$ cat src/rtl/mc_ctrl_pkg.sv
// Shared definitions for the multicycle RISC-V main control FSM:
// state codes, opcode constants, ALUOp codes and the control vector.
package mc_ctrl_pkg;

    typedef enum logic [3:0] {
        S_FETCH    = 4'd0,
        S_DECODE   = 4'd1,
        S_MEMADR   = 4'd2,
        S_MEMREAD  = 4'd3,
        S_MEMWB    = 4'd4,
        S_MEMWRITE = 4'd5,
        S_EXECR    = 4'd6,
        S_ALUWB    = 4'd7,
        S_EXECI    = 4'd8,
        S_JAL      = 4'd9,
        S_BEQ      = 4'd10,
        S_FAULT    = 4'd11
    } state_t;

    localparam logic [6:0] OP_LW  = 7'b0000011;
    localparam logic [6:0] OP_SW  = 7'b0100011;
    localparam logic [6:0] OP_R   = 7'b0110011;
    localparam logic [6:0] OP_I   = 7'b0010011;
    localparam logic [6:0] OP_BEQ = 7'b1100011;
    localparam logic [6:0] OP_JAL = 7'b1101111;

    localparam logic [1:0] ALUOP_ADD   = 2'b00;
    localparam logic [1:0] ALUOP_SUB   = 2'b01;
    localparam logic [1:0] ALUOP_FUNCT = 2'b10;

    typedef struct packed {
        logic       pc_update;
        logic       branch;
        logic       ir_write;
        logic       reg_write;
        logic       mem_write;
        logic       adr_src;
        logic [1:0] result_src;
        logic [1:0] alu_src_a;
        logic [1:0] alu_src_b;
        logic [1:0] alu_op;
        logic       instr_done;
        logic       fault;
    } ctrl_t;

endpackage

$ cat src/rtl/mc_ctrl_out_dec.sv
// Moore output decode: state -> control vector.
// Ports: state (in, current state), ctrl (out, control vector).
module mc_ctrl_out_dec
    import mc_ctrl_pkg::*;
(
    input  state_t state,
    output ctrl_t  ctrl
);

    always_comb begin
        ctrl = '0;
        case (state)
            S_FETCH: begin
                ctrl.ir_write   = 1'b1;
                ctrl.alu_src_b  = 2'b10;
                ctrl.alu_op     = ALUOP_ADD;
                ctrl.result_src = 2'b10;
                ctrl.pc_update  = 1'b1;
            end
            S_DECODE: begin
                ctrl.alu_src_a = 2'b01;
                ctrl.alu_src_b = 2'b01;
                ctrl.alu_op    = ALUOP_ADD;
            end
            S_MEMADR: begin
                ctrl.alu_src_a = 2'b10;
                ctrl.alu_src_b = 2'b01;
                ctrl.alu_op    = ALUOP_ADD;
            end
            S_MEMREAD: begin
                ctrl.adr_src = 1'b1;
            end
            S_MEMWB: begin
                ctrl.result_src = 2'b01;
                ctrl.reg_write  = 1'b1;
                ctrl.instr_done = 1'b1;
            end
            S_MEMWRITE: begin
                ctrl.adr_src    = 1'b1;
                ctrl.mem_write  = 1'b1;
                ctrl.instr_done = 1'b1;
            end
            S_EXECR: begin
                ctrl.alu_src_a = 2'b10;
                ctrl.alu_src_b = 2'b00;
                ctrl.alu_op    = ALUOP_FUNCT;
            end
            S_EXECI: begin
                ctrl.alu_src_a = 2'b10;
                ctrl.alu_src_b = 2'b01;
                ctrl.alu_op    = ALUOP_FUNCT;
            end
            S_ALUWB: begin
                ctrl.reg_write  = 1'b1;
                ctrl.instr_done = 1'b1;
            end
            S_BEQ: begin
                ctrl.alu_src_a  = 2'b10;
                ctrl.alu_op     = ALUOP_SUB;
                ctrl.branch     = 1'b1;
                ctrl.instr_done = 1'b1;
            end
            S_JAL: begin
                ctrl.alu_src_a = 2'b01;
                ctrl.alu_src_b = 2'b10;
                ctrl.pc_update = 1'b1;
            end
            S_FAULT: begin
                ctrl.fault = 1'b1;
            end
            default: ctrl = '0;
        endcase
    end

endmodule

$ cat src/rtl/mc_main_fsm.sv
// Multicycle RISC-V main control FSM (next-state logic, wait counter).
// Ports: CLK, RST (sync active-low), op, Zero, MemReady -> datapath
// enables/selects, InstrDone pulse, sticky Fault, debug State.
// Option: define MC_MEM_WAIT_EN to hold FETCH/MEMREAD/MEMWRITE until
// MemReady, with a WAIT_MAX-cycle timeout into FAULT.
module mc_main_fsm
    import mc_ctrl_pkg::*;
#(
    parameter int WAIT_MAX = 15
) (
    input  logic       CLK,
    input  logic       RST,
    input  logic [6:0] op,
    input  logic       Zero,
    input  logic       MemReady,
    output logic       PCWrite,
    output logic       IRWrite,
    output logic       RegWrite,
    output logic       MemWrite,
    output logic       AdrSrc,
    output logic [1:0] ResultSrc,
    output logic [1:0] ALUSrcA,
    output logic [1:0] ALUSrcB,
    output logic [1:0] ALUOp,
    output logic       InstrDone,
    output logic       Fault,
    output logic [3:0] State
);

    localparam logic [7:0] WAIT_LIM = 8'(WAIT_MAX);

    state_t state_q, state_d;
    ctrl_t  ctrl;

`ifdef MC_MEM_WAIT_EN
    logic [7:0] cnt_q, cnt_d;
    logic [7:0] cnt_inc;
    logic       in_wait_state;
`else
    logic [8:0] mem_unused;
    assign mem_unused = {MemReady, WAIT_LIM};
`endif

    always_comb begin
        state_d = state_q;
        case (state_q)
            S_FETCH: state_d = S_DECODE;
            S_DECODE: begin
                unique case (1'b1)
                    (op == OP_LW) || (op == OP_SW): state_d = S_MEMADR;
                    op == OP_R:   state_d = S_EXECR;
                    op == OP_I:   state_d = S_EXECI;
                    op == OP_BEQ: state_d = S_BEQ;
                    op == OP_JAL: state_d = S_JAL;
                    default:      state_d = S_FAULT;
                endcase
            end
            // op is re-sampled here to choose the access direction
            S_MEMADR:   state_d = (op == OP_SW) ? S_MEMWRITE : S_MEMREAD;
            S_MEMREAD:  state_d = S_MEMWB;
            S_EXECR,
            S_EXECI,
            S_JAL:      state_d = S_ALUWB;
            S_MEMWB,
            S_MEMWRITE,
            S_ALUWB,
            S_BEQ:      state_d = S_FETCH;
            S_FAULT:    state_d = S_FAULT;
            default:    state_d = S_FAULT;
        endcase

`ifdef MC_MEM_WAIT_EN
        // Counter clears on MemReady or any state change; a hold that
        // would bring it to WAIT_MAX times out into FAULT instead.
        cnt_d         = '0;
        cnt_inc       = cnt_q + 8'd1;
        in_wait_state = (state_q == S_FETCH) ||
                        (state_q == S_MEMREAD) ||
                        (state_q == S_MEMWRITE);
        if (in_wait_state && !MemReady) begin
            if (cnt_inc >= WAIT_LIM) begin
                state_d = S_FAULT;
            end else begin
                state_d = state_q;
                cnt_d   = cnt_inc;
            end
        end
`endif
    end

    always_ff @(posedge CLK) begin
        if (!RST) begin
            state_q <= S_FETCH;
`ifdef MC_MEM_WAIT_EN
            cnt_q   <= '0;
`endif
        end else begin
            state_q <= state_d;
`ifdef MC_MEM_WAIT_EN
            cnt_q   <= cnt_d;
`endif
        end
    end

    mc_ctrl_out_dec u_dec (
        .state (state_q),
        .ctrl  (ctrl)
    );

    assign PCWrite   = ctrl.pc_update | (ctrl.branch & Zero);
    assign IRWrite   = ctrl.ir_write;
    assign RegWrite  = ctrl.reg_write;
    assign MemWrite  = ctrl.mem_write;
    assign AdrSrc    = ctrl.adr_src;
    assign ResultSrc = ctrl.result_src;
    assign ALUSrcA   = ctrl.alu_src_a;
    assign ALUSrcB   = ctrl.alu_src_b;
    assign ALUOp     = ctrl.alu_op;
    assign Fault     = ctrl.fault;
    assign State     = state_q;

`ifdef MC_MEM_WAIT_EN
    // A store only completes once memory accepts it.
    assign InstrDone = ctrl.instr_done &
                       ((state_q != S_MEMWRITE) | MemReady);
`else
    assign InstrDone = ctrl.instr_done;
`endif

endmodule

$ cat config.mk
export PLATFORM = asap7
export DESIGN_NAME = mc_main_fsm
export DESIGN_NICKNAME = d
export VERILOG_FILES = /design/src/rtl/mc_ctrl_pkg.sv /design/src/rtl/mc_ctrl_out_dec.sv /design/src/rtl/mc_main_fsm.sv
export SDC_FILE = /design/constraint.sdc
export NUM_CORES = 1
export LEC_CHECK = 0
export ABC_AREA = 1
export BUFFER_PORTS_ARGS = -buffer_cell BUFx2_ASAP7_75t_R
export CORE_MARGIN = 2
export CORE_UTILIZATION = 31
export CORNER = BC
export DETAILED_ROUTE_END_ITERATION = 12
export PLACE_DENSITY = 0.56
export RECOVER_POWER = 50
export SLEW_MARGIN = 20
export SYNTH_ARGS = -nofsm -noshare
export SYNTH_HDL_FRONTEND = slang
export SYNTH_SLANG_ARGS = --single-unit
$ cat constraint.sdc
# times in ps, capacitances in fF
create_clock -name CLK -period 220 [get_ports CLK]
set_input_delay 44 -clock CLK [delete_from_list [all_inputs] [get_ports CLK]]
set_output_delay 44 -clock CLK [all_outputs]
set_load 0.5 [all_outputs]
; Word-level counts from Yosys, hierarchy flattened
; Index checks and enable logic that the tools add are counted.
[totals]
memories = 0
latchBits = 0
mem_bits_ro = 0
output_inout_bits = 19
reg_bits = 4
ramBits = 0
word_cells = 46
[classes]
shift = 0
n_reduce_logical = 11
n_bitwise = 2
n_mux = 15
eq_ne = 17
n_addsub = 0
div_mod_pow = 0
order_cmp = 0
mul = 0
[op_table]
columns = operator, count
row1 = $pmux 4 s6, 1
row2 = $pmux 4 s5, 1
row3 = $eq 4x3->1 const B, 4
row4 = $eq 4x4->1 const B, 4
row5 = $pmux 2 s2, 4
row6 = $eq 7x6->1 const B, 2
row7 = $eq 7x7->1 const B, 2
row8 = $reduce_or 2->1, 5
row9 = $eq 4x2->1 const B, 2
row10 = $mux 1, 8
row11 = $reduce_or 4->1, 2
row12 = $eq 7x2->1 const B, 1
row13 = $eq 7x5->1 const B, 1
row14 = $reduce_or 3->1, 2
row15 = $eq 4x1->1 const B, 1
row16 = $logic_not 4->1, 1
row17 = $mux 3, 1
row18 = $and 1x1->1, 1
row19 = $logic_or 1x1->1, 1
row20 = $or 1x1->1, 1

; Depth between registers and ports, before layout
; Gate-level depths: netlist of run 1.
[depth]
depth_word = 4
ltp_mapped = 7
mapped_depth_nobuf = 7

; Hierarchy
; Synthesis of run 1 repeated with hierarchy kept, for this count alone.
[hier_totals]
hier_cells = 89
hier_area_um2 = 10.002
[by_module_without_submodules]
columns = mod, cells_per_inst, area_each_um2, instances
row1 = mc_main_fsm, 54, 6.313, 1
row2 = mc_ctrl_out_dec, 35, 3.689, 1

; Worst setup path after synthesis of run 1
; Ideal clock, no wire load.
[synth_path]
path_kind = register to output
from = reg state_q[2], in the netlist State[2]
to = out ALUSrcA[1]
n_path_buf = 0
stages_incl_launch_ff = 7
slack_ps = 46.2
arrival_ps = 129.8
cell_sequence = DFFHQNx1 INVx4 NAND2x2 NOR2x2 NOR2x2 INVx3 AO21x2
[synth_via]
elab_chain_cells = 3
[synth_lines]
columns = element, line_no
row1 = from (decl), mc_main_fsm.sv:32  ; state_t state_q, state_d;
row2 = from (signal assigned), mc_main_fsm.sv:98  ; state_q <= state_d;
row3 = $eq 4x3->1 (tied with other cells), mc_ctrl_out_dec.sv:12  ; case (state)
row4 = $reduce_or 4->1 (no line) or $reduce_or 2->1 (tied branches), --
row5 = $pmux 2 s2 *, mc_ctrl_out_dec.sv:12
row6 = to (decl), mc_main_fsm.sv:22  ; output logic [1:0] ALUSrcA,
; Mark *: on every way between the ends. The rest lies on a longest branch, timed or not.

; Worst setup path in the final report of run 1
[layout_path]
from = reg state_q[2], in the netlist State[2]
to = out PCWrite
[layout_via]
elab_chain_cells = 4
[layout_lines]
columns = element, line_no
row1 = $eq 4x4->1 or $logic_not 4->1 (tied branches), mc_ctrl_out_dec.sv:12
row2 = $reduce_or 2->1 (no line) or $mux 1 (tied branches), --
row3 = $mux 1 or $and 1x1->1 (tied branches), "mc_ctrl_out_dec.sv:12, mc_main_fsm.sv:110"
row4 = $or 1x1->1 *, mc_main_fsm.sv:110  ; assign PCWrite = ctrl.pc_update | (ctrl.branch & Zero);
row5 = to (decl), mc_main_fsm.sv:16  ; output logic PCWrite,
; Marked as above.

==> results_dict.tcl, run 1 <==
set metrics [dict create \
    rsz_0062_raised_after_global_routing "false" \
    holdPathStages 3 \
    final_nets 125 \
    tritoncts "built" \
    initial_utilization_pct 32.8 \
    layout_setup_ws_ps 6.05 \
    antennaDiodeCount 0 \
    route.detailed.vias_per_inst 4.67 \
    worstSkewPairLatency_ps 25 \
    clkSinkCount 4 \
    maxCapViolations 0 \
    worst_setup_hold_path_clk_slew_ps 7 \
    fp.coreArea_um2 26.9 \
    dp_slack_ps 24.3 \
    largest_reg_flops 4 \
    yosysWarningCount 1 \
    max-clock-path-buffers 2 \
    grt_overflow 0 \
    place.detailed.hpwl_um 187 \
    core.rowCount 19 \
    drive_gt1_share_pct 57.1 \
    synth.top_cells.by_area "DFFHQNx1_ASAP7_75t_R (13%), NOR2x1_ASAP7_75t_R (13%), AOI21x1_ASAP7_75t_R (9.3%)" \
    worstSetupPathType "reg -> out" \
    buffer_ports.inserted 28 \
    fp.dieW_um 9.33 \
    detail-route-antenna-nets 0 \
    route.final.wire_length_um 196 \
    layout_common_cells "BUFx2_ASAP7_75t_R (32), NOR2x1_ASAP7_75t_R (13), INVx1_ASAP7_75t_R (7), AND3x1_ASAP7_75t_R (7), AOI21x1_ASAP7_75t_R (7)" \
    max_slew.worst_pin.slew_ps 37.5 \
    post-route-period-util_pct 97.2 \
    die-area_um2 87.0 \
    layout.cells.most_common "BUFx2_ASAP7_75t_R" \
    vdd_ir_drop_max_mv 12.0 \
    synthesis.area_um2 8.81 \
    syn_avg_cell_area_um2 0.109 \
    yosys.area.top_type "DFFHQNx1_ASAP7_75t_R" \
    timing.clock.skew_ps 0.717 \
    final_max_slew_viol_count 0 \
    routabilityCongestion 0.476 \
    dr_total_vias 700 \
    crit_path_end_kind "output pin" \
    post-route-drc-count 0 \
    run_status "complete, no violations" \
    grt_start_max_net_pins 7 \
    wl_per_cell_um 1.31 \
    area.growth.synth_to_final_pct 38.9 \
    synthesis.nets 92 \
    max_clock_freq_mhz 4670 \
    first_pass_grt_wire_length_um 322 \
    globalRouteTotalUtil_pct 2.77 \
    r2r.worst_path.cells 6 \
    syn-instance-count 81 \
    clock_root_cell "BUFx2_ASAP7_75t_R" \
    setup_violations 0 \
    vias_in_the_first_global_route 696 \
    final_cell_area_um2 12.2 \
    leakagePower_nw 7.96 \
    initialDrtViolationCount 1 \
    worst-r2r-setup-slack_ps 63 \
    yosys_register_bits 4 \
    critical_path_arrival_ps 170 \
    hold_viol_final 0 \
    timing.critical_path.fanout_max 6 \
    die_span_y_um 9.33 \
    holdCritPathClass "in -> reg" \
    relSlewSlack_pct 88.3 \
    drt_first_pass_iters 2 \
    synth-seq-area-share_pct 13.2 \
    finalHoldWorstSlack_ps 41.3 \
    tmin_final_ps 214 \
    cts_made_buffers 3 \
    utilization_after_layout_pct 45.5 \
    synth_top_cell_area_share_pct 13.2 \
    power_per_cell_area_nw_per_um2 34700 \
    ios 30 \
    setup-tns-final_ps 0 \
    worst_path_required_ps 176 \
    synth.lib_cells_used.distinct 23 \
    cts_h_tree_lvls 1 \
    critPathLaunchType "register" \
    placed_cell_area_um2 11.8 \
    postCtsHoldBufs 0 \
]
per-layer routing:
layer  GRT usage, %  wire length [um]
M6                0                 0
M5             1.45                10
M4             1.29                24
M3             5.08                82
M7                0                 0
M2             5.75                79
synthesized netlist by cell type:
cell type and instances:
NOR2x1_ASAP7_75t_R 13, AND3x1_ASAP7_75t_R 7, AOI21x1_ASAP7_75t_R 7, INVx1_ASAP7_75t_R 7
NAND2x1_ASAP7_75t_R 7, NOR2x2_ASAP7_75t_R 5, DFFHQNx1_ASAP7_75t_R 4, NAND2x2_ASAP7_75t_R 4
AO21x1_ASAP7_75t_R 3, AO21x2_ASAP7_75t_R 3, INVx2_ASAP7_75t_R 3, AND2x2_ASAP7_75t_R 2
AND2x4_ASAP7_75t_R 2, INVx3_ASAP7_75t_R 2, INVx4_ASAP7_75t_R 2, OAI21x1_ASAP7_75t_R 2
OR3x1_ASAP7_75t_R 2, BUFx2_ASAP7_75t_R 1, BUFx6f_ASAP7_75t_R 1, INVx5_ASAP7_75t_R 1
MAJx2_ASAP7_75t_R 1, NAND3x1_ASAP7_75t_R 1, NAND3x2_ASAP7_75t_R 1
final timing paths:
| kind | to | from |
|---|---|---|
| worst max register to register | State[1]$_SDFF_PN0_ | State[0]$_SDFF_PN0_ |
| worst min-delay path | State[0]$_SDFF_PN0_ | RST |
| worst max-delay path | PCWrite | State[2]$_SDFF_PN0_ |
| worst min register to register | State[3]$_SDFF_PN0_ | State[3]$_SDFF_PN0_ |
where the power goes:
part | leakage [nW] | switching, mW | internal, mW | total, mW
combinational | 7.02 | 0.158 | 0.158 | 0.316
clock | 0.130 | 0.0102 | 0.0179 | 0.0281
sequential | 0.809 | 0.0281 | 0.0515 | 0.0796
layout make-up:
type / instances / area, um2
Clock buffer: 3 / 0.219
Fill cell: 157 / 14.6
Inverter: 15 / 0.904
Multi-Input combinational cell: 60 / 6.58
Sequential cell: 4 / 1.22
Tap cell: 38 / 1.11
Timing Repair Buffer: 30 / 2.20
critical path: stages (launching register included):
cell and delay [ps]:
DFFHQNx2_ASAP7_75t_R 55, AND2x4_ASAP7_75t_R 25, INVx3_ASAP7_75t_R 7, NOR2x2_ASAP7_75t_R 7, AO21x2_ASAP7_75t_R 20, AO21x2_ASAP7_75t_R 17, BUFx2_ASAP7_75t_R 13
repair_timing:
action                                  4_1_cts  5_1_grt
resized for setup                             3        2
pin swaps                                     0        1
endpoints found under the setup margin        2        2
setup buffers                                 0        1
through the flow:
stage          total power, mW  std cells
2_1_floorplan            0.315         81
3_3_place_gp             0.396        146
3_5_place_dp             0.396        146
4_1_cts                  0.426        149
5_1_grt                  0.446        150
6_report                 0.424        150
cell families after synthesis:
logic type,count (synthesis),synth area share [%]
AND/OR/NAND/NOR,44,54.1
flip-flops,4,13.2
adder cells (fa/ha/maj),1,1.49
buffers and inverters,17,12.7
AO/OA/AOI/OAI,15,18.4
(Power assumes the default switching activity.)
==> run 2: changes to the inputs <==
--- a/config.mk
+++ b/config.mk
@@ -10,9 +10,11 @@
 export CORE_MARGIN = 2
 export CORE_UTILIZATION = 31
 export CORNER = BC
+export CTS_CLUSTER_SIZE = 20
 export DETAILED_ROUTE_END_ITERATION = 12
 export PLACE_DENSITY = 0.56
 export RECOVER_POWER = 50
+export SETUP_SLACK_MARGIN = 40.0
 export SLEW_MARGIN = 20
 export SYNTH_ARGS = -nofsm -noshare
 export SYNTH_HDL_FRONTEND = slang
==> results_dict.tcl, run 2 (synthesis results as in run 1) <==
set metrics [dict create \
    die-area_um2 87.0 \
    die_span_y_um 9.33 \
    vdd_ir_drop_max_mv 14.0 \
    relSlewSlack_pct 86.6 \
    ios 30 \
    worst_setup_hold_path_clk_slew_ps 7 \
    drt_first_pass_iters 2 \
    drive_gt1_share_pct 62.8 \
    vias_in_the_first_global_route 802 \
    critical_path_arrival_ps 166 \
    leakagePower_nw 10.3 \
    finalHoldWorstSlack_ps 39.7 \
    worst_path_required_ps 176 \
    globalRouteTotalUtil_pct 3.01 \
    critPathLaunchType "register" \
    setup-tns-final_ps 0 \
    initialDrtViolationCount 5 \
    final_max_slew_viol_count 0 \
    buffer_ports.inserted 28 \
    largest_reg_flops 4 \
    fp.dieW_um 9.33 \
    clkSinkCount 4 \
    worstSkewPairLatency_ps 25 \
    place.detailed.hpwl_um 187 \
    max-clock-path-buffers 2 \
    max_slew.worst_pin.slew_ps 42.9 \
    route.detailed.vias_per_inst 4.67 \
    detail-route-antenna-nets 0 \
    grt_start_max_net_pins 7 \
    route.final.wire_length_um 216 \
    layout.filler_cells 163 \
    initial_utilization_pct 32.8 \
    area.growth.synth_to_final_pct 59.9 \
    cts_h_tree_lvls 1 \
    layout.cells.most_common "BUFx3_ASAP7_75t_R" \
    first_pass_grt_wire_length_um 352 \
    cts_made_buffers 3 \
    rsz_0062_raised_after_global_routing "true" \
    wl_m3_um 98 \
    routedLengthm2_um 85 \
    grt_overflow 0 \
    post-route-drc-count 0 \
    maxCapViolations 0 \
    final_nets 142 \
    hold_viol_final 0 \
    tmin_final_ps 210 \
    power_per_cell_area_nw_per_um2 37400 \
    tritoncts "built" \
    wl_per_cell_um 1.29 \
    top_signal_layer_used "M5" \
    antennaDiodeCount 0 \
    dr_wl_m4_um 21 \
    run_status "complete, no violations" \
    clock_root_cell "BUFx2_ASAP7_75t_R" \
    timing.clock.skew_ps 0.717 \
    layout_common_cells "BUFx3_ASAP7_75t_R (26), BUFx2_ASAP7_75t_R (21), NOR2x1_ASAP7_75t_R (13)" \
    post-route-period-util_pct 95.4 \
    crit_path_end_kind "output pin" \
    worstSetupPathType "reg -> out" \
    core.rowCount 19 \
    timing.critical_path.fanout_max 5 \
    setup_violations 0 \
    postCtsHoldBufs 0 \
    max_clock_freq_mhz 4770 \
    holdCritPathClass "in -> reg" \
    dr_total_vias 780 \
    fp.coreArea_um2 26.9 \
    routabilityCongestion 0.476 \
]
run 2: report_power, final:
group          switching, mW  internal (mW)  total (mW)
Combinational          0.183          0.242       0.425
Sequential            0.0247         0.0496      0.0742
Clock                 0.0102         0.0179      0.0281
run 2: per-stage QoR:
stage / total power [mW] / worst slack [ps] / cells / cell area [um2] / utilization (%)
2_1_floorplan: 0.315 / 46.2 / 81 / 8.81 / -
3_3_place_gp: 0.396 / 24.3 / 146 / 11.8 / 44.0
3_5_place_dp: 0.396 / 24.3 / 146 / 11.8 / 44.0
4_1_cts: 0.524 / 8.85 / 164 / 13.9 / 51.7
5_1_grt: 0.551 / 5.75 / 167 / 14.1 / 52.4
6_report: 0.527 / 10.2 / 167 / 14.1 / 52.4
run 2: final timing paths:
kind,depth (start not counted),slack (ps),start,end
min,3,40,RST,State[0]$_SDFF_PN0_
min reg2reg,3,67,State[3]$_SDFF_PN0_,State[0]$_SDFF_PN0_
max reg2reg,7,53,State[2]$_SDFF_PN0_,State[0]$_SDFF_PN0_
max,6,10,State[2]$_SDFF_PN0_,PCWrite
run 2: metal layers:
layer,vias to the layer above,track usage [%]
M1,348,-
M6,0,0
M7,-,0
M3,35,6.02
M5,0,1.45
M4,9,1.16
M2,388,5.99
run 2: area by class of cell:
type                            count  area, um2  share of cell area (%)
Sequential cell                     4       1.20                    8.49
Tap cell                           38       1.11                    7.87
Inverter                           15      0.962                    6.83
Multi-Input combinational cell     60       6.58                    46.7
Clock buffer                        3      0.219                    1.55
Timing Repair Buffer               47       4.02                    28.6
run 2: repair_timing:
action                                  CTS  global route
setup buffers                            15             3
resized for setup                        21             3
pin swaps                                 6             5
endpoints found under the setup margin   15            15
run 2: critical path, stage by stage, from the launching register on:
cell and delay (ps):
DFFHQNx2_ASAP7_75t_R 54, AND2x4_ASAP7_75t_R 23, INVx3_ASAP7_75t_R 7, NOR2x2_ASAP7_75t_R 7, AO21x2_ASAP7_75t_R 19, AO21x2_ASAP7_75t_R 18
BUFx3_ASAP7_75t_R 12
==> run 3: changes to the inputs <==
--- a/config.mk
+++ b/config.mk
@@ -5,16 +5,14 @@
 export SDC_FILE = /design/constraint.sdc
 export NUM_CORES = 1
 export LEC_CHECK = 0
-export ABC_AREA = 1
+export ABC_AREA = 0
 export BUFFER_PORTS_ARGS = -buffer_cell BUFx2_ASAP7_75t_R
-export CORE_MARGIN = 2
 export CORE_UTILIZATION = 31
 export CORNER = BC
 export CTS_CLUSTER_SIZE = 20
 export DETAILED_ROUTE_END_ITERATION = 12
 export PLACE_DENSITY = 0.56
 export RECOVER_POWER = 50
-export SETUP_SLACK_MARGIN = 40.0
 export SLEW_MARGIN = 20
 export SYNTH_ARGS = -nofsm -noshare
 export SYNTH_HDL_FRONTEND = slang
==> results_dict.tcl, run 3 <==
set metrics [dict create \
    run_status "complete, no violations" \
    drive_gt1_share_pct 68.5 \
    clock_root_cell "BUFx2_ASAP7_75t_R" \
    stdcell_count 144 \
    path_cells "BUFx6f > INVx3 > AND2x2 > AO21x2 > AO21x2 > BUFx2" \
    synth_top_cell_area_share_pct 14.0 \
    leakagePower_nw 7.81 \
    routabilityCongestion 0.457 \
    yosys.area.top_type "DFFHQNx1_ASAP7_75t_R" \
    drt_first_pass_iters 3 \
    synthFlopType "DFFHQNx1_ASAP7_75t_R" \
    wl_per_cell_um 1.31 \
    timing.critical_path.fanout_max 8 \
    ys_top_cells_by_count "AND2x2_ASAP7_75t_R (9), AND3x1_ASAP7_75t_R (6), INVx1_ASAP7_75t_R (6)" \
    maxCapViolations 0 \
    worstSkewPairLatency_ps 25 \
    fp.dieW_um 7.18 \
    dp_cells 140 \
    largest_reg_flops 4 \
    place.detailed.hpwl_um 160 \
    synth.top_cells.by_area "DFFHQNx1_ASAP7_75t_R (14%), AND2x2_ASAP7_75t_R (9.5%), AND3x1_ASAP7_75t_R (6.3%)" \
    yosysWarningCount 1 \
    post-route-period-util_pct 96.5 \
    hold_path_startpoint "RST" \
    holdCritPathClass "in -> reg" \
    synth.most_common_cell "AND2x2_ASAP7_75t_R" \
    die_span_y_um 7.18 \
    buffer_ports.inserted 28 \
    initialDrtViolationCount 21 \
    layout_common_cells "BUFx2_ASAP7_75t_R (32), AND2x2_ASAP7_75t_R (9), AND3x1_ASAP7_75t_R (6), INVx1_ASAP7_75t_R (6)" \
    tritoncts "built" \
    yosys_register_bits 4 \
    synthesis.nets 87 \
    synth-seq-area-share_pct 14.0 \
    crit_path_end_kind "output pin" \
    timing.clock.skew_ps 0.726 \
    vias_in_the_first_global_route 777 \
    post-route-drc-count 0 \
    fp.coreArea_um2 24.9 \
    critical_path.most_common_cell "AO21x2_ASAP7_75t_R" \
    dr_total_vias 782 \
    worstSetupPathType "reg -> out" \
    synthesis.area_um2 8.31 \
    ios 30 \
    worst_setup_hold_path_clk_slew_ps 7 \
    tmin_final_ps 212 \
    final_max_slew_viol_count 0 \
    syn_avg_cell_area_um2 0.109 \
    area_used_by_multi_input_combinational_logic_um2 6.02 \
    worst_path_required_ps 176 \
    p_total_mw 0.416 \
    setup-tns-final_ps 0 \
    cts_made_buffers 3 \
    cts_h_tree_lvls 1 \
    max_stage_delay_ps 52 \
    vdd_ir_drop_max_mv 8.76 \
    max_slew.worst_pin.slew_ps 37.3 \
    final_nets 121 \
    max-clock-path-buffers 2 \
    clkSinkCount 4 \
    die-area_um2 51.5 \
    antennaDiodeCount 0 \
    layout.filler_cells 159 \
    initial_utilization_pct 33.3 \
    core.rowCount 18 \
    critical_path_arrival_ps 168 \
    first_pass_grt_wire_length_um 316 \
    critical_path.slowest_cell "DFFHQNx2_ASAP7_75t_R" \
    setup_violations 0 \
    route.final.wire_length_um 189 \
    worstReg2RegStart "State[0]$_SDFF_PN0_" \
    detail-route-antenna-nets 0 \
    grt_start_max_net_pins 10 \
    sequential_cell_area_um2 1.21 \
    grt_overflow 0 \
    area.growth.synth_to_final_pct 40.7 \
    worst_setup_path_startpoint "State[0]$_SDFF_PN0_" \
    hold_viol_final 0 \
    power_per_cell_area_nw_per_um2 35600 \
    critPathLaunchType "register" \
    syn-instance-count 76 \
    utilization_after_layout_pct 46.9 \
    max_clock_freq_mhz 4710 \
    rsz_0062_raised_after_global_routing "false" \
    globalRouteTotalUtil_pct 4.67 \
    route.detailed.vias_per_inst 5.43 \
    synth_async_reset_ratio_pct 0 \
    relSlewSlack_pct 88.3 \
    synth.lib_cells_used.distinct 30 \
    layout.cells.most_common "BUFx2_ASAP7_75t_R" \
    finalHoldWorstSlack_ps 37.1 \
]
-- run 3: cell count changes after synthesis, sizes merged, moves of 3 or more --
cell,change
AND2,+6
AND4,+4
AOI21,-6
BUF,+3
INV,-5
NAND2,-8
NOR2,-16
OA21,+5
OA211,+4
OR4,+3
-- run 3: per-layer routing --
layer | global-route usage (%) | vias to the layer above | wire, um
M7 | 0 | - | 0
M6 | 0 | 0 | 0
M5 | 2.35 | 0 | 10
M4 | 1.56 | 19 | 16
M3 | 8.11 | 49 | 87
M2 | 11.0 | 384 | 75
M1 | - | 330 | -
-- run 3: critical path, delay by kind of cell (launching register included) --
family | cells | cell delay (ps)
AO/OA/AOI/OAI | 2 | 35
buffers and inverters | 3 | 41
flip-flops | 1 | 52
AND/OR/NAND/NOR | 1 | 15
-- run 3: cell type report --
| cell class | instances | area share [%] |
|---|---|---|
| timing repair buffer | 34 | 22.3 |
| clock buffer | 3 | 1.87 |
| inverter | 10 | 4.99 |
| sequential | 4 | 10.3 |
| tap | 36 | 8.98 |
| multi-input combinational | 57 | 51.5 |
-- run 3: kinds of logic (layout without fill, tap and decap cells) --
kind of cell    count (synthesis)  in the layout  synth area share, %
compound gates                 21             21                 26.8
flops                           4              4                 14.0
simple gates                   34             34                 41.8
xor+xnor                        2              2                 3.86
buf+inv                        15             47                 13.5
-- run 3: worst paths after layout --
path	end	slack [ps]	cells past startpoint
worst min register to register	State[0]$_SDFF_PN0_	76	2
worst max register to register	State[2]$_SDFF_PN0_	62	5
worst min-delay path	State[3]$_SDFF_PN0_	37	3
worst max-delay path	PCWrite	8	6
-- run 3: what timing repair did --
action                     in CTS  in global routing
gates resized for setup         1                  2
setup buffers                   0                  1
gates cloned                    0                  0
hold buffers                    0                  0
setup endpoints to repair       1                  1
-- run 3: stage by stage --
step	instance area [um2]	setup WS (ps)
after floorplan	8.31	53.8
after global placement	11.4	26.5
after detailed placement	11.4	26.3
after CTS	11.6	1.41
after global routing	11.7	2.97
final	11.7	7.79
-- run 3: where the power goes --
| group | leakage [nW] | total (mW) | internal (mW) | switching [mW] |
|---|---|---|---|---|
| logic | 6.93 | 0.312 | 0.184 | 0.128 |
| clock network | 0.130 | 0.0284 | 0.0179 | 0.0105 |
| registers | 0.756 | 0.0756 | 0.0500 | 0.0256 |
| total | 7.81 | 0.416 | 0.252 | 0.164 |
